## config.mk

```make
export PLATFORM = ihp-sg13g2
export DESIGN_NAME = rf_scoreboard_flat
export DESIGN_NICKNAME = d
export VERILOG_FILES = /design/src/rtl/rf_scoreboard_if.sv /design/src/rtl/rf_scoreboard.sv /design/src/flat_wrapper.sv
export SDC_FILE = /design/constraint.sdc
export NUM_CORES = 1
export LEC_CHECK = 0
export ABC_CLOCK_PERIOD_IN_PS = 3300
export BUFFER_PORTS_ARGS = -buffer_cell sg13g2_buf_2
export CAP_MARGIN = 5
export CORE_ASPECT_RATIO = 0.8
export CORE_UTILIZATION = 36
export CTS_CLUSTER_SIZE = 6
export DETAILED_ROUTE_END_ITERATION = 12
export GPL_ROUTABILITY_DRIVEN = 0
export HOLD_SLACK_MARGIN = 0.15
export PLACE_DENSITY = 0.57
export SLEW_MARGIN = 20
export SYNTH_ARGS = -nofsm -noshare
export SYNTH_HDL_FRONTEND = slang
export SYNTH_SLANG_ARGS = --single-unit
```

## constraint.sdc

```tcl
create_clock -name clk -period 3.3 [get_ports clk]
set_input_delay 0.165 -clock clk [delete_from_list [all_inputs] [get_ports clk]]
set_output_delay 0.165 -clock clk [all_outputs]
set_load 0.01 [all_outputs]
```

## src/rtl/rf_scoreboard_if.sv

```systemverilog
// rf_scoreboard_if: ID-stage hazard query, issue and
// long-latency writeback bundle for the register scoreboard.
interface rf_scoreboard_if #(
   parameter int CNT_W = 3
);
   logic             id_valid_i;
   logic [4:0]       id_rs1_i;
   logic             id_rs1_used_i;
   logic [4:0]       id_rs2_i;
   logic             id_rs2_used_i;
   logic [4:0]       id_rd_i;
   logic             id_rf_en_i;
   logic             id_long_lat_i;
   logic             issue_i;
   logic             flush_i;
   logic             wb_valid_i;
   logic [4:0]       wb_rd_i;
   logic             stall_o;
   logic [31:0]      busy_o;
   logic [CNT_W-1:0] outstanding_o;
   logic             full_o;
   logic             err_o;
   logic [31:0]      stall_cycles_o;

   modport master (
      output id_valid_i, id_rs1_i, id_rs1_used_i,
      output id_rs2_i, id_rs2_used_i,
      output id_rd_i, id_rf_en_i, id_long_lat_i,
      output issue_i, flush_i, wb_valid_i, wb_rd_i,
      input  stall_o, busy_o, outstanding_o,
      input  full_o, err_o, stall_cycles_o
   );

   modport slave (
      input  id_valid_i, id_rs1_i, id_rs1_used_i,
      input  id_rs2_i, id_rs2_used_i,
      input  id_rd_i, id_rf_en_i, id_long_lat_i,
      input  issue_i, flush_i, wb_valid_i, wb_rd_i,
      output stall_o, busy_o, outstanding_o,
      output full_o, err_o, stall_cycles_o
   );
endinterface

```

## src/rtl/rf_scoreboard.sv

```systemverilog
// rf_scoreboard: busy bits for long-latency producers,
// RAW/WAW/capacity stall for ID, and outstanding count.
module rf_scoreboard #(
   parameter int MAX_OUTSTANDING = 4,
   parameter int CNT_W = $clog2(MAX_OUTSTANDING + 1)
) (
   input logic           clk,
   input logic           arst_n,
   rf_scoreboard_if.slave sb
);

   logic [31:0]      busy_q;
   logic [CNT_W-1:0] cnt_q;
   logic             err_q;
   logic [31:0]      stall_cnt_q;

   logic [31:0] clr_vec;
   logic [31:0] set_vec;
   logic [31:0] eff_busy;
   logic        wb_hit;
   logic        wb_bad;
   logic        rd_nz;
   logic        full;
   logic        raw1;
   logic        raw2;
   logic        waw;
   logic        cap;
   logic        stall;
   logic        set_en;
   logic        bad_issue;

   assign full = (cnt_q == CNT_W'(MAX_OUTSTANDING));
   assign rd_nz = (sb.id_rd_i != 5'd0);

   // Writeback match; busy[0] is never set, so x0 never hits.
   always_comb begin
      clr_vec = '0;
      wb_hit  = sb.wb_valid_i & busy_q[sb.wb_rd_i];
      wb_bad  = sb.wb_valid_i & ~wb_hit;
      if (wb_hit) clr_vec[sb.wb_rd_i] = 1'b1;
      eff_busy = busy_q & ~clr_vec;
   end

   // Hazards see writebacks of this cycle as already done.
   always_comb begin
      raw1 = sb.id_rs1_used_i & eff_busy[sb.id_rs1_i];
      raw2 = sb.id_rs2_used_i & eff_busy[sb.id_rs2_i];
      waw  = sb.id_rf_en_i & eff_busy[sb.id_rd_i];
      cap  = sb.id_long_lat_i & sb.id_rf_en_i & rd_nz
           & full & ~wb_hit;
      stall = sb.id_valid_i & ~sb.flush_i
            & (raw1 | raw2 | waw | cap);
      bad_issue = sb.issue_i & stall;
      set_en = sb.issue_i & sb.id_valid_i & ~sb.flush_i
             & ~stall & sb.id_rf_en_i
             & sb.id_long_lat_i & rd_nz;
      set_vec = '0;
      if (set_en) set_vec[sb.id_rd_i] = 1'b1;
   end

   // Busy bits: set wins over a same-register clear.
   always_ff @(posedge clk or negedge arst_n) begin
      if (!arst_n) begin
         busy_q <= '0;
      end else begin
         busy_q <= ((busy_q & ~clr_vec) | set_vec)
                 & ~32'h1;
      end
   end

   // Outstanding count: set and clear together cancel.
   always_ff @(posedge clk or negedge arst_n) begin
      if (!arst_n) begin
         cnt_q <= '0;
      end else begin
         case ({set_en, wb_hit})
            2'b10:   cnt_q <= cnt_q + 1'b1;
            2'b01:   cnt_q <= cnt_q - 1'b1;
            default: cnt_q <= cnt_q;
         endcase
      end
   end

   // Sticky protocol error.
   always_ff @(posedge clk or negedge arst_n) begin
      if (!arst_n) begin
         err_q <= 1'b0;
      end else if (wb_bad | bad_issue) begin
         err_q <= 1'b1;
      end
   end

   // Saturating stall cycle counter.
   always_ff @(posedge clk or negedge arst_n) begin
      if (!arst_n) begin
         stall_cnt_q <= '0;
      end else if (stall && (stall_cnt_q != '1)) begin
         stall_cnt_q <= stall_cnt_q + 32'd1;
      end
   end

   assign sb.stall_o        = stall;
   assign sb.busy_o         = busy_q;
   assign sb.outstanding_o  = cnt_q;
   assign sb.full_o         = full;
   assign sb.err_o          = err_q;
   assign sb.stall_cycles_o = stall_cnt_q;

endmodule
```

## src/flat_wrapper.sv

```systemverilog
// flat-port wrapper written by rule: the top's interface ports become plain ports
module rf_scoreboard_flat 
#(
   parameter int MAX_OUTSTANDING = 4,
   parameter int CNT_W = $clog2(MAX_OUTSTANDING + 1)
)
  (clk, arst_n, sb_id_valid_i, sb_id_rs1_i, sb_id_rs1_used_i, sb_id_rs2_i, sb_id_rs2_used_i, sb_id_rd_i, sb_id_rf_en_i, sb_id_long_lat_i, sb_issue_i, sb_flush_i, sb_wb_valid_i, sb_wb_rd_i, sb_stall_o, sb_busy_o, sb_outstanding_o, sb_full_o, sb_err_o, sb_stall_cycles_o);
  rf_scoreboard_if #(.CNT_W(CNT_W)) sb_i ();
  input logic clk;
  input logic arst_n;
  input wire logic [$bits(sb_i.id_valid_i)-1:0] sb_id_valid_i;
  input wire logic [$bits(sb_i.id_rs1_i)-1:0] sb_id_rs1_i;
  input wire logic [$bits(sb_i.id_rs1_used_i)-1:0] sb_id_rs1_used_i;
  input wire logic [$bits(sb_i.id_rs2_i)-1:0] sb_id_rs2_i;
  input wire logic [$bits(sb_i.id_rs2_used_i)-1:0] sb_id_rs2_used_i;
  input wire logic [$bits(sb_i.id_rd_i)-1:0] sb_id_rd_i;
  input wire logic [$bits(sb_i.id_rf_en_i)-1:0] sb_id_rf_en_i;
  input wire logic [$bits(sb_i.id_long_lat_i)-1:0] sb_id_long_lat_i;
  input wire logic [$bits(sb_i.issue_i)-1:0] sb_issue_i;
  input wire logic [$bits(sb_i.flush_i)-1:0] sb_flush_i;
  input wire logic [$bits(sb_i.wb_valid_i)-1:0] sb_wb_valid_i;
  input wire logic [$bits(sb_i.wb_rd_i)-1:0] sb_wb_rd_i;
  output wire logic [$bits(sb_i.stall_o)-1:0] sb_stall_o;
  output wire logic [$bits(sb_i.busy_o)-1:0] sb_busy_o;
  output wire logic [$bits(sb_i.outstanding_o)-1:0] sb_outstanding_o;
  output wire logic [$bits(sb_i.full_o)-1:0] sb_full_o;
  output wire logic [$bits(sb_i.err_o)-1:0] sb_err_o;
  output wire logic [$bits(sb_i.stall_cycles_o)-1:0] sb_stall_cycles_o;
  assign sb_i.id_valid_i = sb_id_valid_i;
  assign sb_i.id_rs1_i = sb_id_rs1_i;
  assign sb_i.id_rs1_used_i = sb_id_rs1_used_i;
  assign sb_i.id_rs2_i = sb_id_rs2_i;
  assign sb_i.id_rs2_used_i = sb_id_rs2_used_i;
  assign sb_i.id_rd_i = sb_id_rd_i;
  assign sb_i.id_rf_en_i = sb_id_rf_en_i;
  assign sb_i.id_long_lat_i = sb_id_long_lat_i;
  assign sb_i.issue_i = sb_issue_i;
  assign sb_i.flush_i = sb_flush_i;
  assign sb_i.wb_valid_i = sb_wb_valid_i;
  assign sb_i.wb_rd_i = sb_wb_rd_i;
  assign sb_stall_o = sb_i.stall_o;
  assign sb_busy_o = sb_i.busy_o;
  assign sb_outstanding_o = sb_i.outstanding_o;
  assign sb_full_o = sb_i.full_o;
  assign sb_err_o = sb_i.err_o;
  assign sb_stall_cycles_o = sb_i.stall_cycles_o;
  rf_scoreboard #(.MAX_OUTSTANDING(MAX_OUTSTANDING), .CNT_W(CNT_W)) u_core (.clk(clk), .arst_n(arst_n), .sb(sb_i));
endmodule
```

# [Word-level counts from Yosys, hierarchy flattened]
# Index checks and enable logic that the tools add are counted.
[totals] reg_bits=67 wordCells=65
[classes] add_sub_neg=3 magnitude_cmp=6 n_eq_ne=4 muxes=15 bitwise_logic=28 reduce_logical=5
[op_table] cell="32-bit 2-to-1 mux" count=2
[op_table] cell="32-bit by 1-bit adder with 32-bit output, second input constant" count=1
[op_table] cell="32-bit bitwise AND" count=1
[op_table] cell="32-bit != test, second input constant" count=1
[op_table] cell="32-bit inverter" count=1
[op_table] cell="32-bit OR" count=1
[op_table] cell="5-bit by 6-bit < comparator with 1-bit output, second input constant" count=4
[op_table] cell="1-bit binary-select mux with 5-bit select" count=4
[op_table] cell="1-bit bitwise AND" count=18
[op_table] cell="1-bit demux with 5-bit select" count=2
[op_table] cell="5-bit by 1-bit >= comparator with 1-bit output, second input constant" count=2
[op_table] cell="1-bit 2-to-1 mux" count=6
[op_table] cell="3-bit one-hot mux with 2 select lines" count=1
[op_table] cell="5-bit nonzero test" count=1
[op_table] cell="1-bit OR" count=4
[op_table] cell="3-bit by 1-bit adder with 3-bit output, second input constant" count=1
[op_table] cell="3-bit equality test, second input constant" count=1
[op_table] cell="1-bit logical AND" count=3
[op_table] cell="1-bit inverter" count=3
[op_table] cell="3-bit by 1-bit subtractor with 3-bit output, second input constant" count=1
[op_table] cell="2-bit by 1-bit equality test with 1-bit output, second input constant" count=1
[op_table] cell="2-bit equality test, second input constant" count=1
[op_table] cell="2-bit nonzero test" count=1

# [Logic depth before layout (Yosys ltp)]
# Gate-level depths: netlist of run 1.
[logic_depth] depth_word=21 mapped_depth=17 ltp_nobuf=11

# [Worst setup path before layout of run 1]
# No wires, ideal clock.
[synth_timing] path_kind="input to register" from="input sb_wb_rd_i[3]" to="register u_core.busy_q[20] (netlist: u_core.sb.busy_o[20])" setup_ps=129 arrival_ps=1986 required_time_ps=3171 slack_ps=1185 cell_stages=17 path_buffers=6 cell_sequence="nor2b_2 buf_8 and2_1 buf_4 a221oi_1 o21ai_1 buf_8 o21ai_1 buf_4 a221oi_1 nand2_2 a21o_2 a221oi_1 buf_8 nand3_1 buf_4 o21ai_1"
[synth_via] elab_chain_cells=21
[synth_lines] item="start: declaration" line="flat_wrapper.sv:22" text="input wire logic [$bits(sb_i.wb_rd_i)-1:0] sb_wb_rd_i;"
[synth_lines] item="5-bit by 6-bit < comparator with 1-bit output (not written as such) / 5-bit by 1-bit >= comparator with 1-bit output (equally long branches)" line="rf_scoreboard.sv:40" text="if (wb_hit) clr_vec[sb.wb_rd_i] = 1'b1;"
[synth_lines] item="1-bit logical AND (not written as such)" line="rf_scoreboard.sv:40"
[synth_lines] item="1-bit 2-to-1 mux (not written as such)" line="rf_scoreboard.sv:40"
[synth_lines] item="1-bit demux with 5-bit select" line="rf_scoreboard.sv:40"
[synth_lines] item="32-bit 2-to-1 mux" line="rf_scoreboard.sv:40"
[synth_lines] item="32-bit inverter" line="rf_scoreboard.sv:41, rf_scoreboard.sv:66"
[synth_lines] item="32-bit bitwise AND" line="rf_scoreboard.sv:41, rf_scoreboard.sv:66"
[synth_lines] item="1-bit binary-select mux with 5-bit select, on equally long branches" line="rf_scoreboard.sv:46, rf_scoreboard.sv:47"
[synth_lines] item="1-bit 2-to-1 mux, on equally long branches" line="rf_scoreboard.sv:46, rf_scoreboard.sv:47"
[synth_lines] item="1-bit bitwise AND, on equally long branches" line="rf_scoreboard.sv:46, rf_scoreboard.sv:47"
[synth_lines] item="1-bit OR (3 in a row)" line="rf_scoreboard.sv:52" text="& (raw1 | raw2 | waw | cap);"
[synth_lines] item="1-bit bitwise AND" line="rf_scoreboard.sv:52"
[synth_lines] item="1-bit inverter" line="rf_scoreboard.sv:55" text="& ~stall & sb.id_rf_en_i"
[synth_lines] item="1-bit bitwise AND (2 in a row)" line="rf_scoreboard.sv:55"
[synth_lines] item="1-bit bitwise AND (2 in a row)" line="rf_scoreboard.sv:56" text="& sb.id_long_lat_i & rd_nz;"
[synth_lines] item="32-bit 2-to-1 mux" line="rf_scoreboard.sv:58" text="if (set_en) set_vec[sb.id_rd_i] = 1'b1;"
[synth_lines] item="32-bit OR (*)" line="rf_scoreboard.sv:66" text="busy_q <= ((busy_q & ~clr_vec) | set_vec)"
[synth_lines] item="end signal: assignment" line="rf_scoreboard.sv:66"
[synth_lines] item="end: declaration" line="rf_scoreboard.sv:12" text="logic [31:0] busy_q;"
# Mark *: on every way between the ends. The rest lies on a longest branch, timed or not. The select of a mux whose other input is x is not followed.
# A chain may end at the register's enable or synchronous reset.

# [Worst setup path after layout of run 1]
[layout_timing] from="input sb_wb_rd_i[1]" to="output sb_stall_o"
[layout_via] elab_chain_cells=14
[layout_lines] item="5-bit by 6-bit < comparator with 1-bit output (not written as such) / 5-bit by 1-bit >= comparator with 1-bit output (equally long branches)" line="rf_scoreboard.sv:40"
[layout_lines] item="1-bit logical AND (not written as such)" line="rf_scoreboard.sv:40"
[layout_lines] item="1-bit 2-to-1 mux (not written as such)" line="rf_scoreboard.sv:40"
[layout_lines] item="1-bit demux with 5-bit select" line="rf_scoreboard.sv:40"
[layout_lines] item="32-bit 2-to-1 mux" line="rf_scoreboard.sv:40"
[layout_lines] item="32-bit inverter" line="rf_scoreboard.sv:41" text="eff_busy = busy_q & ~clr_vec;"
[layout_lines] item="32-bit bitwise AND" line="rf_scoreboard.sv:41"
[layout_lines] item="1-bit binary-select mux with 5-bit select, on equally long branches" line="rf_scoreboard.sv:46, rf_scoreboard.sv:47"
[layout_lines] item="1-bit 2-to-1 mux, on equally long branches" line="rf_scoreboard.sv:46, rf_scoreboard.sv:47"
[layout_lines] item="1-bit bitwise AND, on equally long branches" line="rf_scoreboard.sv:46, rf_scoreboard.sv:47"
[layout_lines] item="1-bit OR (2 in a row)" line="rf_scoreboard.sv:52"
[layout_lines] item="1-bit OR (*)" line="rf_scoreboard.sv:52"
[layout_lines] item="1-bit bitwise AND (*)" line="rf_scoreboard.sv:52"
[layout_lines] item="end: declaration" line="flat_wrapper.sv:23" text="output wire logic [$bits(sb_i.stall_o)-1:0] sb_stall_o;"
# Marks and branches as above.

==> results of run 1 <==
## layout make-up
cell class | count | area [sq um] | share of cell area (%)
multi-input combinational | 605 | 6300 | 51.2
sequential | 67 | 3280 | 26.7
inverter | 37 | 203 | 1.65
tie | 1 | 7.26 | 0.0590
clock buffer | 17 | 749 | 6.09
clock inverter | 13 | 70.8 | 0.575
timing repair buffer | 204 | 1690 | 13.8
## logic make-up (layout without fill, tap and decap cells)
kind of cell	count (synthesis)	count (layout)	synth area share, %
xor+xnor	31	31	4.20
buf+inv	111	271	10.6
compound gates	166	166	15.3
simple gates	383	383	34.9
flops	67	67	30.6
other cells	1	1	0.0677
mux	25	25	4.42
## report_power, final
group / switching [W] / total [W] / internal, W
registers: 0.0000608 / 0.00125 / 0.00119
clock network: 0.000301 / 0.00104 / 0.000736
logic: 0.000247 / 0.000402 / 0.000155
total: 0.000609 / 0.00269 / 0.00208
## critical path: stages
cell      delay [ns]
buf_2           0.11
buf_1           0.21
buf_1           0.22
mux2_1          0.26
nand4_1         0.08
and3_1          0.15
o21ai_1         0.23
buf_1           0.20
o21ai_1         0.12
buf_2           0.13
a21oi_1         0.09
nor4_2          0.19
a21o_2          0.18
a221oi_1        0.09
buf_2           0.13
buf_1           0.16
nor2_1          0.09
buf_2           0.10
## metrics by stage
step / utilization (%) / cell area (sq um)
2_1_floorplan: - / 10700
3_3_place_gp: 39.1 / 11400
3_5_place_dp: 39.1 / 11400
4_1_cts: 42.1 / 12300
5_1_grt: 42.3 / 12300
6_report: 42.3 / 12300
## worst paths after layout
kind	end	depth (start not counted)	slack, ns
setup / recovery	sb_stall_o	18	0.20
max in group asynchronous	u_core.sb.stall_cycles_o[3]$_DFFE_PN0P_	5	2.06
setup reg to reg	u_core.sb.stall_cycles_o[21]$_DFFE_PN0P_	13	0.28
hold / removal	u_core.sb.stall_cycles_o[28]$_DFFE_PN0P_	4	0.22
hold reg to reg	u_core.sb.stall_cycles_o[17]$_DFFE_PN0P_	1	0.29
min in group asynchronous	u_core.sb.stall_cycles_o[29]$_DFFE_PN0P_	2	0.47
## registers in the layout, indices dropped and copies added (netlist names)
name                      count
u_core.sb.busy_o             31
u_core.sb.err_o               1
u_core.sb.outstanding_o       3
u_core.sb.stall_cycles_o     32
## routing by layer
layer   global-route usage, %  wire length (microns)  vias up
Metal5                  0.325                    722        -
Metal2                   23.0                  14400     3200
Metal3                   19.3                  17000      495
Metal4                   1.10                   3380       63
Metal1                      -                      -     3135
## repair_timing
action,4_1_cts,5_1_grt
setup endpoints to repair,0,1
resized for setup,0,0
setup buffers,0,7
hold buffers,3,0
endpoints found under the hold margin,3,0
## placed cells by master (no fill, tap or decap), drive strengths merged, types with 13 or more instances in the layout
cell	netlist	routed
a21oi	26	26
xor2	17	17
mux2	24	24
xnor2	14	14
a22oi	14	14
nand2b	23	23
and4	19	19
inv	37	50
nand2	68	68
nor2b	18	18
buf	74	218
a221oi	13	13
nor2	55	55
o21ai	103	103
and2	25	25
nand3	39	39
nor4	22	22
and3	26	26
nand4	41	41
nor3	28	28
dfrbpq	67	67
==> metrics.md, run 1 <==
| Metric | Value |
|---|---|
| Placed cell count | 904 |
| Nets | 963 |
| Vias in the first global route | 6807 |
| Taps Inserted | 0 |
| Routed len/inst | 37.6 microns |
| Syn nets | 814 |
| Peak supply drop | 6.91 mV |
| CP Class | in -> out |
| Max Cap Viol | 0 |
| Failing checks | fanout limit |
| Vias per inst | 7.30 |
| Tot Pwr | 0.00269 W |
| Clk buf depth | 2 |
| DR DRC count | 0 |
| Worst-Margin Slew | 0.465 ns |
| Hold Slack | 0.219 ns |
| Synth warnings | 1 |
| Router iterations before antenna repair | 5 |
| Final worst path period share | 93.9% |
| Pwr/cell area | 218 nW/um^2 |
| Ranking of synthesized cells by area | dfrbpq_1, o21ai_1, nand2_1 |
| Final hold vios | 0 |
| Hold crit path type | in -> reg |
| Crit path time final | 3.10 ns |
| GRT Overall Usage | 10.8% |
| RSZ-0062 raised after global routing | no |
| Overflow after GRT | 0 |
| Clock Latency Late Sink | 0.29 ns |
| Run status | finished, violations left |
| Core area | 29100 sq um |
| Post-route setup slack | 0.201 ns |
| CP required | 3.13 ns |
| Worst-path clk slew | 0.03 ns |
| Diodes inserted | 0 |
| Area Overhead vs Synth | 14.8% |
| Cell row count | 40 |
| P_leak | 1100 nW |
| Setup crit end kind | output pin |
| Layout cell share with drive strength beyond 1 | 15.5% |
| # IOs | 100 |
| Max transition margin | 81.4% |
| Max-fanout violation count | 1 |
| Finished Layout Cells | 944 |
| Yosys cell types | 40 |
| Layout Skew | 0.00683 ns |
| Routed WL | 35500 microns |
| Crit path DAT | 2.93 ns |
| Most frequent cells after synthesis | o21ai_1, dfrbpq_1, nand2_1 |
| DRT iter0 DRCs | 694 |
| Pre-CTS WS | 0.00378 ns |
| Sink Count | 67 |
| Die area | 43200 sq um |
| Die Ht | 189 microns |
| First-pass GRT wire length | 52100 microns |
| Main synth FF type | dfrbpq_1 |
| CP Launch Point | sb_wb_rd_i[1] |
| Critical Path Start Type | input port |
| Register area share after synthesis | 30.6% |
| Post-synthesis register bit count | 67 |
| Most common cell in the synthesized netlist | o21ai_1 |
| Filler cell count | 1885 |
| Post-DRT Antenna Nets | 0 |
| Post-Syn Area | 10700 sq um |
| Hold path start | sb_id_valid_i |
| Synth top area share | 30.6% |
| Root buf cell | buf_8 |
| Setup violations, final | 0 |
| CTS tree | done |
| F_max | 323 MHz |
| Final Max Tran Viols | 0 |
| Synthesized area per cell | 13.7 sq um |
| Post-synth top area cell | dfrbpq_1 |
| Detail Placement HPWL | 28600 microns |
| Setup TNS | 0 ns |
| Buffers on Ports | 98 |
| DIE WIDTH | 228 microns |
| Initial antenna violation count | 0 |
| Syn Inst Count | 784 |
| H-tree depth | 4 |
| Routed vias | 6893 |
| Largest net degree at the start of global routing | 17 |
| Num CTS Buffers | 17 |
| Initial core utilization | 36.8% |
| Worst Path Max Fanout | 8 |
| R2r startpoint | u_core.sb.busy_o[12]$_DFF_PN0_ |
Note: power is estimated with default switching activity, not from simulation.
==> inputs of run 2 (changes only) <==
--- a/config.mk
+++ b/config.mk
@@ -5,16 +5,17 @@
 export SDC_FILE = /design/constraint.sdc
 export NUM_CORES = 1
 export LEC_CHECK = 0
+export ABC_AREA = 1
 export ABC_CLOCK_PERIOD_IN_PS = 3300
 export BUFFER_PORTS_ARGS = -buffer_cell sg13g2_buf_2
 export CAP_MARGIN = 5
 export CORE_ASPECT_RATIO = 0.8
 export CORE_UTILIZATION = 36
+export CTS_CLUSTER_DIAMETER = 120
 export CTS_CLUSTER_SIZE = 6
 export DETAILED_ROUTE_END_ITERATION = 12
 export GPL_ROUTABILITY_DRIVEN = 0
 export HOLD_SLACK_MARGIN = 0.15
-export PLACE_DENSITY = 0.57
 export SLEW_MARGIN = 20
 export SYNTH_ARGS = -nofsm -noshare
 export SYNTH_HDL_FRONTEND = slang
==> run 2 against run 1 <==
Net effect: the run still ends with fanout limit unresolved; worst setup slack better by 0.33 ns; register-to-register slack gained 0.26 ns; clock-buffer cell count stayed put; final area decreased by 11%; synthesized cell count decreased by 0.26%; power down 2.3%; first-iteration DRC count decreased by 62%; critical path type is now reg -> reg; highest routed layer unchanged.
==> metrics.md, run 2 <==
| Metric | Value |
|---|---|
| Pwr/cell area | 240 nW/um^2 (+10%) |
| Synthesized area per cell | 11.9 sq um (-13%) |
| Taps Inserted | 0 (unchanged) |
| DRT iter0 DRCs | 266 (-62%) |
| Most common cell after layout, fill and taps aside | nand2_1 |
| Post-synth top area cell | dfrbpq_1 |
| Initial core utilization | 37.2% (+0.33 points) |
| Cell row count | 37 (-7.5%) |
| Worst-path clk slew | 0.03 ns (about the same) |
| Layout Skew | 0.0119 ns (+0.00505 ns) |
| Setup TNS | 0 ns (unchanged) |
| Largest net degree at the start of global routing | 17 (unchanged) |
| Most common cell in the synthesized netlist | nand2_1 |
| Routed vias | 5380 (-22%) |
| Die area | 38400 sq um (-11%) |
| Reg area | 3280 sq um (unchanged) |
| Synth warnings | 1 (unchanged) |
| Pre-CTS WS | 0.361 ns (+0.357 ns) |
| GRT Overall Usage | 8.66% (-2.2 points) |
| CP Class | reg -> reg |
| First-pass GRT wire length | 37400 microns (-28%) |
| R2r startpoint | u_core.sb.busy_o[21]$_DFF_PN0_ |
| Worst Path Max Fanout | 8 (unchanged) |
| Setup violations, final | 0 (unchanged) |
| Nets | 942 (-2.2%) |
| Final Max Tran Viols | 0 (unchanged) |
| Postcts setup bufs | 0 (unchanged) |
| Post-DRT Antenna Nets | 0 (unchanged) |
| Crit path DAT | 2.93 ns (about the same) |
| Core area | 25000 sq um (-14%) |
| Post-synthesis mux area share | 0% (-4.4 points) |
| Vias in the first global route | 5530 (-19%) |
| Placed cell area | 10100 sq um (-12%) |
| Run status | finished, violations left |
| Clock Latency Late Sink | 0.30 ns (about the same) |
| Failing checks | fanout limit |
| Filler cell count | 1666 (-12%) |
| Tot Pwr | 0.00263 W (-2.3%) |
| Overflow after GRT | 0 (unchanged) |
| Max reg flops | 32 (unchanged) |
| Routed len/inst | 27.1 microns (-28%) |
| Max transition margin | 87.9% (+6.4 points) |
| Post-synthesis register bit count | 67 (unchanged) |
| Peak supply drop | 4.67 mV (-32%) |
| DIE WIDTH | 215 microns (-5.8%) |
| Initial antenna violation count | 0 (unchanged) |
| Yosys cell types | 33 (-18%) |
| Routed WL | 25000 microns (-30%) |
| Register area share after synthesis | 35.3% (+4.7 points) |
| Sink Count | 67 (unchanged) |
| Vias per inst | 5.83 (-20%) |
| Crit path time final | 2.76 ns (-0.334 ns) |
| Area Overhead vs Synth | 17.4% |
| Post-synthesis compound-gate area fraction | 8.67% (-6.6 points) |
| Setup crit end kind | flip-flop |
| Layout cell share with drive strength beyond 1 | 16.5% (+1.0 points) |
| Post-CTS Hold Buffers | 3 (unchanged) |
| RSZ-0062 raised after global routing | no |
| Die Ht | 179 microns (-5.6%) |
| H-tree depth | 4 (unchanged) |
| Main combinational cell family by area after synthesis | simple AND/OR/NAND/NOR gates |
| Syn Inst Count | 782 (-0.26%) |
| Detail Placement HPWL | 20700 microns (-28%) |
| Hold path start | sb_id_rd_i[0] |
| Num CTS Buffers | 17 (unchanged) |
| CP Launch Point | u_core.sb.busy_o[21]$_DFF_PN0_ |
| Xor and xnor area share after synthesis | 2.18% (-2.0 points) |
| Buffers on Ports | 98 (unchanged) |
| Ranking of synthesized cells by area | dfrbpq_1, nand2_1, nor2_1 |
| Worst-Margin Slew | 0.304 ns (-0.161 ns) |
| Final hold vios | 0 (unchanged) |
| F_max | 362 MHz (+12%) |
| Most frequent cells in the layout | nand2_1, nor2_1, buf_2 |
| CP required | 3.46 ns (+0.33 ns) |
| Synth top area share | 35.3% (+4.7 points) |
| Diodes inserted | 0 (unchanged) |
| P_leak | 914 nW (-17%) |
| Max Cap Viol | 0 (unchanged) |
| Critical Path Start Type | flip-flop |
| Syn nets | 812 (-0.25%) |
| # IOs | 100 (unchanged) |
| Post-Syn Area | 9310 sq um (-13%) |
| Hold crit path type | in -> reg |
| Final worst path period share | 83.8% (-10 points) |
| Design Area, Final | 10900 sq um (-11%) |
| Post_cts resized | 0 (unchanged) |
| Max-fanout violation count | 1 (unchanged) |
| CTS tree | done |
| Router iterations before antenna repair | 5 (unchanged) |
| DR DRC count | 0 (unchanged) |
| Main synth FF type | dfrbpq_1 |
| Clk buf depth | 2 (unchanged) |
| Root buf cell | buf_8 |
| Post-synthesis simple-gate area fraction | 43.9% (+9.1 points) |
| Most frequent cells after synthesis | nand2_1, nor2_1, nand3_1 |
| Area of the multi-input gates | 5100 sq um (-19%) |
| Post-route setup slack | 0.536 ns (+0.334 ns) |
## run 2: cell count changes in the layout (fill, tap and decap cells not counted), moves of 18 or more
| cell | previous run | this run |
|---|---|---|
| and4_1 | 19 | 0 |
| nor4_1 | 19 | 1 |
| nor2_1 | 53 | 139 |
| and2_1 | 25 | 1 |
| nand3_1 | 39 | 85 |
| mux2_1 | 24 | 0 |
| buf_1 | 99 | 39 |
| nor2b_1 | 15 | 41 |
| and3_1 | 21 | 2 |
| nand2_1 | 67 | 164 |
| nand4_1 | 41 | 4 |
| o21ai_1 | 103 | 42 |
| inv_1 | 49 | 95 |
## run 2: worst paths after layout
path	endpoint	slack, ns	cells after the start
worst min register to register	u_core.sb.stall_cycles_o[1]$_DFFE_PN0P_	0.30	2
worst max-delay path	u_core.sb.stall_cycles_o[15]$_DFFE_PN0P_	0.54	25
worst max register to register	u_core.sb.stall_cycles_o[15]$_DFFE_PN0P_	0.54	25
worst min-delay path	u_core.sb.busy_o[14]$_DFF_PN0_	0.16	4
max in group asynchronous	u_core.sb.stall_cycles_o[25]$_DFFE_PN0P_	1.90	6
min in group asynchronous	u_core.sb.busy_o[24]$_DFF_PN0_	0.46	2
## run 2: metal layers
| metal | up-vias | GRT usage (%) | wire (microns) |
|---|---|---|---|
| Metal1 | 2789 | - | - |
| Metal2 | 2431 | 17.7 | 11000 |
| Metal3 | 141 | 16.5 | 13100 |
| Metal4 | 19 | 0.302 | 740 |
| Metal5 | - | 0.166 | 216 |
## run 2: worst max-delay path, cell delays in order, from the launching register on
cell,delay [ns]
dfrbpq_1,0.26
nor2b_1,0.11
nor2_1,0.08
nand2_1,0.05
nand2_1,0.04
nand2_1,0.05
nor2_1,0.15
nand2_2,0.13
buf_1,0.16
nand3_1,0.08
nand2_1,0.18
nand2_1,0.07
nand3_1,0.08
nand2_1,0.06
nand2_1,0.06
nand2_1,0.04
nand2_1,0.05
nand2_1,0.04
nor2b_1,0.13
nor2b_1,0.06
nand2_1,0.07
nand2_2,0.08
nor2b_2,0.15
buf_1,0.22
nand2_1,0.11
xnor2_1,0.10
## run 2: power by group
group          internal [W]  switching (W)  total [W]
combinational      0.000135       0.000201   0.000336
clock              0.000736       0.000313    0.00105
sequential          0.00119      0.0000482    0.00124
## run 2: per-stage QoR
stage	hold slack (ns)	util [%]	cells
2_1_floorplan	0.262	-	782
3_3_place_gp	0.294	40.2	890
3_5_place_dp	0.289	40.2	890
4_1_cts	0.152	43.6	923
5_1_grt	0.164	43.6	923
6_report	0.165	43.6	923
## run 2: logic make-up after synthesis
group | count (synthesis)
buffers and inverters | 116
AOI/OAI and AO/OA | 85
and+or+nand+nor | 499
xor gates and xnor gates | 14
DFF | 67
other | 1
## run 2: area by class of cell
type | count | share of cell area (%)
clock buffers | 17 | 6.86
flip-flops and latches | 67 | 30.0
clock inverters | 13 | 0.648
tie cells | 1 | 0.0664
inverters | 87 | 4.55
multi-input cells | 598 | 46.7
repair buffers | 140 | 11.2
==> inputs of run 3 (changes only) <==
--- a/config.mk
+++ b/config.mk
@@ -6,7 +6,7 @@
 export NUM_CORES = 1
 export LEC_CHECK = 0
 export ABC_AREA = 1
-export ABC_CLOCK_PERIOD_IN_PS = 3300
+export ABC_CLOCK_PERIOD_IN_PS = 2350
 export BUFFER_PORTS_ARGS = -buffer_cell sg13g2_buf_2
 export CAP_MARGIN = 5
 export CORE_ASPECT_RATIO = 0.8
==> constraint.sdc (replaced) <==
create_clock -name clk -period 2.35 [get_ports clk]
set_input_delay 0.1175 -clock clk [delete_from_list [all_inputs] [get_ports clk]]
set_output_delay 0.1175 -clock clk [all_outputs]
set_load 0.01 [all_outputs]
==> run 3 against run 2 <==
Net effect: the flow finishes with violations (fanout limit, setup timing); via count rose by 13%; combinational power rose by 81%; sequential power rose by 40%; clock skew fell by 0.00081 ns; critical path depth fell by 1; register-to-register slack got worse by 0.70 ns; wire length rose by 12%; global-route usage rose by 0.93 points; core utilization rose by 8.7 points; hold slack improved by 0.026 ns; critical path type is now reg -> out.
==> metrics.md, run 3 (synthesis results as in run 2) <==
| Metric | Value |
|---|---|
| Clk buf depth | 2 (unchanged) |
| CP Class | reg -> out |
| Routed vias | 6072 (+13%) |
| Max reg flops | 32 (unchanged) |
| Placed cell count | 1023 (+15%) |
| Core area | 25000 sq um (unchanged) |
| Max transition margin | 87.7% (-0.16 points) |
| Setup crit end kind | output pin |
| Worst-Margin Slew | 0.308 ns (+0.00410 ns) |
| Pre-CTS WS | -0.361 ns (-0.722 ns) |
| Final worst path period share | 108% |
| Overflow after GRT | 0 (unchanged) |
| Vias per inst | 5.47 (-6.2%) |
| Most frequent cells in the layout | buf_1, nand2_1, nor2_1 |
| Hold path start | sb_id_rd_i[3] |
| Placed cell area | 11100 sq um (+11%) |
| Run status | finished, violations left |
| Num CTS Buffers | 17 (unchanged) |
| Largest net degree at the start of global routing | 17 (unchanged) |
| Pwr/cell area | 292 nW/um^2 (+21%) |
| Finished Layout Cells | 1111 (+20%) |
| WP buf/inv | 6 (+4) |
| Max Cap Viol | 0 (unchanged) |
| Most common cell after layout, fill and taps aside | buf_1 |
| F_max | 396 MHz |
| First-pass GRT wire length | 41200 microns (+10%) |
| Final hold vios | 0 (unchanged) |
| Root buf cell | buf_8 |
| CP delay by family, top | simple AND/OR/NAND/NOR gates |
| Initial antenna violation count | 0 (unchanged) |
| Worst-path clk slew | 0.03 ns (about the same) |
| Taps Inserted | 0 (unchanged) |
| R2r startpoint | u_core.sb.busy_o[9]$_DFF_PN0_ |
| Router iterations before antenna repair | 4 (-1) |
| Routed len/inst | 25.1 microns (-7.2%) |
| Peak supply drop | 9.89 mV (+110%) |
| Initial core utilization | 37.2% (unchanged) |
| Cell row count | 37 (unchanged) |
| Clock Latency Late Sink | 0.30 ns (about the same) |
| Failing checks | fanout limit, setup timing |
| Routed WL | 27900 microns (+12%) |
| Hold crit path type | in -> reg |
| H-tree depth | 4 (unchanged) |
| P_leak | 816 nW (-11%) |
| Vias in the first global route | 6234 (+13%) |
| Worst-path cell chain | nor2b_1, nor2_2, nand2_1, nand2_1, nand2_2, nor2_2, nand2_2, buf_8, nand3_1, buf_2, nand3_1, nand2_1, nor2_1, nand2_1, nor2_2, nand3_1, a21oi_2, nor2b_2, nand2_2, nand2_2, buf_2, inv_4, buf_8, buf_8 |
| Hold Path Stages | 4 (unchanged) |
| DRT iter0 DRCs | 352 (+32%) |
| R2r worst-path depth | 23 (-8.0%) |
| Post-DRT Antenna Nets | 0 (unchanged) |
| CP Launch Point | u_core.sb.busy_o[9]$_DFF_PN0_ |
| Area Overhead vs Synth | 40.7% |
| WP depth | 24 (-4.0%) |
| Hold Slack | 0.190 ns (+0.0256 ns) |
| DR DRC count | 0 (unchanged) |
| CP required | 2.23 ns (-1.23 ns) |
| Die Ht | 179 microns (unchanged) |
| Die area | 38400 sq um (unchanged) |
| Design Area, Final | 13100 sq um (+20%) |
| Nets | 1130 (+20%) |
| Crit path DAT | 2.41 ns (-0.52 ns) |
| Layout cell share with drive strength beyond 1 | 25.8% (+9.4 points) |
| Diodes inserted | 0 (unchanged) |
| Worst Path Max Fanout | 8 (unchanged) |
| Setup violations, final | 65 (+65) |
| Final Max Tran Viols | 0 (unchanged) |
| # IOs | 100 (unchanged) |
| Critical Path Start Type | flip-flop |
| Crit path time final | 2.53 ns |
| Max-fanout violation count | 1 (unchanged) |
| Sink Count | 67 (unchanged) |
| Largest stage delay, worst path | 0.20 ns (-0.06 ns) |
| Worst path slowest cell | dfrbpq_2 |
| Buffers on Ports | 98 (unchanged) |
| GRT Overall Usage | 9.59% (+0.93 points) |
| DIE WIDTH | 215 microns (unchanged) |
| RSZ-0062 raised after global routing | yes |
| Post-route setup slack | -0.177 ns (-0.712 ns) |
| Layout Skew | 0.0111 ns (-0.000808 ns) |
| Tot Pwr | 0.00382 W (+46%) |
| CTS tree | done |
| Detail Placement HPWL | 22600 microns (+9.3%) |
run 3: changes by cell type in the layout (fill, tap and decap cells not counted), sizes merged:
| cell | change |
|---|---|
| buf | +183 |
| dlygate4sd3 | +5 |
run 3: per-layer routing:
layer   share of wire, %  routed length [microns]  GRT usage, %  vias to the layer above
Metal5              0.52                      145         0.111                        -
Metal4               2.8                      775             0                       16
Metal3                52                    14500          18.2                      150
Metal2                45                    12500          20.1                     2724
Metal1                 -                        -             -                     3182
run 3: where the power goes:
| group | switching [W] | internal (W) |
|---|---|---|
| clock | 0.000446 | 0.00103 |
| combinational | 0.000337 | 0.000272 |
| sequential | 0.0000549 | 0.00168 |
run 3: path summary, 6_finish.rpt:
kind | end | slack, ns
worst max-delay path | sb_stall_o | -0.18
worst min-delay path | u_core.sb.busy_o[6]$_DFF_PN0_ | 0.19
worst max register to register | u_core.sb.busy_o[11]$_DFF_PN0_ | -0.16
worst min register to register | u_core.sb.stall_cycles_o[31]$_DFFE_PN0P_ | 0.30
max in group asynchronous | u_core.sb.outstanding_o[2]$_DFFE_PN0P_ | 1.16
min in group asynchronous | u_core.sb.busy_o[29]$_DFF_PN0_ | 0.43
run 3: cell type report:
| class | instances | area (sq um) |
|---|---|---|
| fillers | 1532 | 11900 |
| multi-input cells | 598 | 5420 |
| flip-flops and latches | 67 | 3300 |
| repair buffers | 328 | 3030 |
| clock buffers | 17 | 749 |
| inverters | 87 | 517 |
| clock inverters | 13 | 70.8 |
| tie cells | 1 | 7.26 |
run 3: per-stage QoR:
step / utilization, % / TNS (ns)
global route: 52.3 / -12.03
floorplan: - / 0
CTS: 50.4 / -0.988
detailed placement: 44.4 / -19.15
global placement: 44.4 / -15.56
finish: 52.3 / -5.21
run 3: worst reg2reg max path, delay by kind of cell (launching register included):
family,cells,stage delay [ns]
flops,1,0.20
buf+inv,5,0.55
simple gates,16,1.34
compound gates,2,0.27
run 3: repair_timing:
item,CTS,global route
gates resized for setup,77,61
setup endpoints to repair,68,68
setup buffers,33,22
hold buffers,8,0
hold endpoints to repair,7,0
pin swaps,18,32
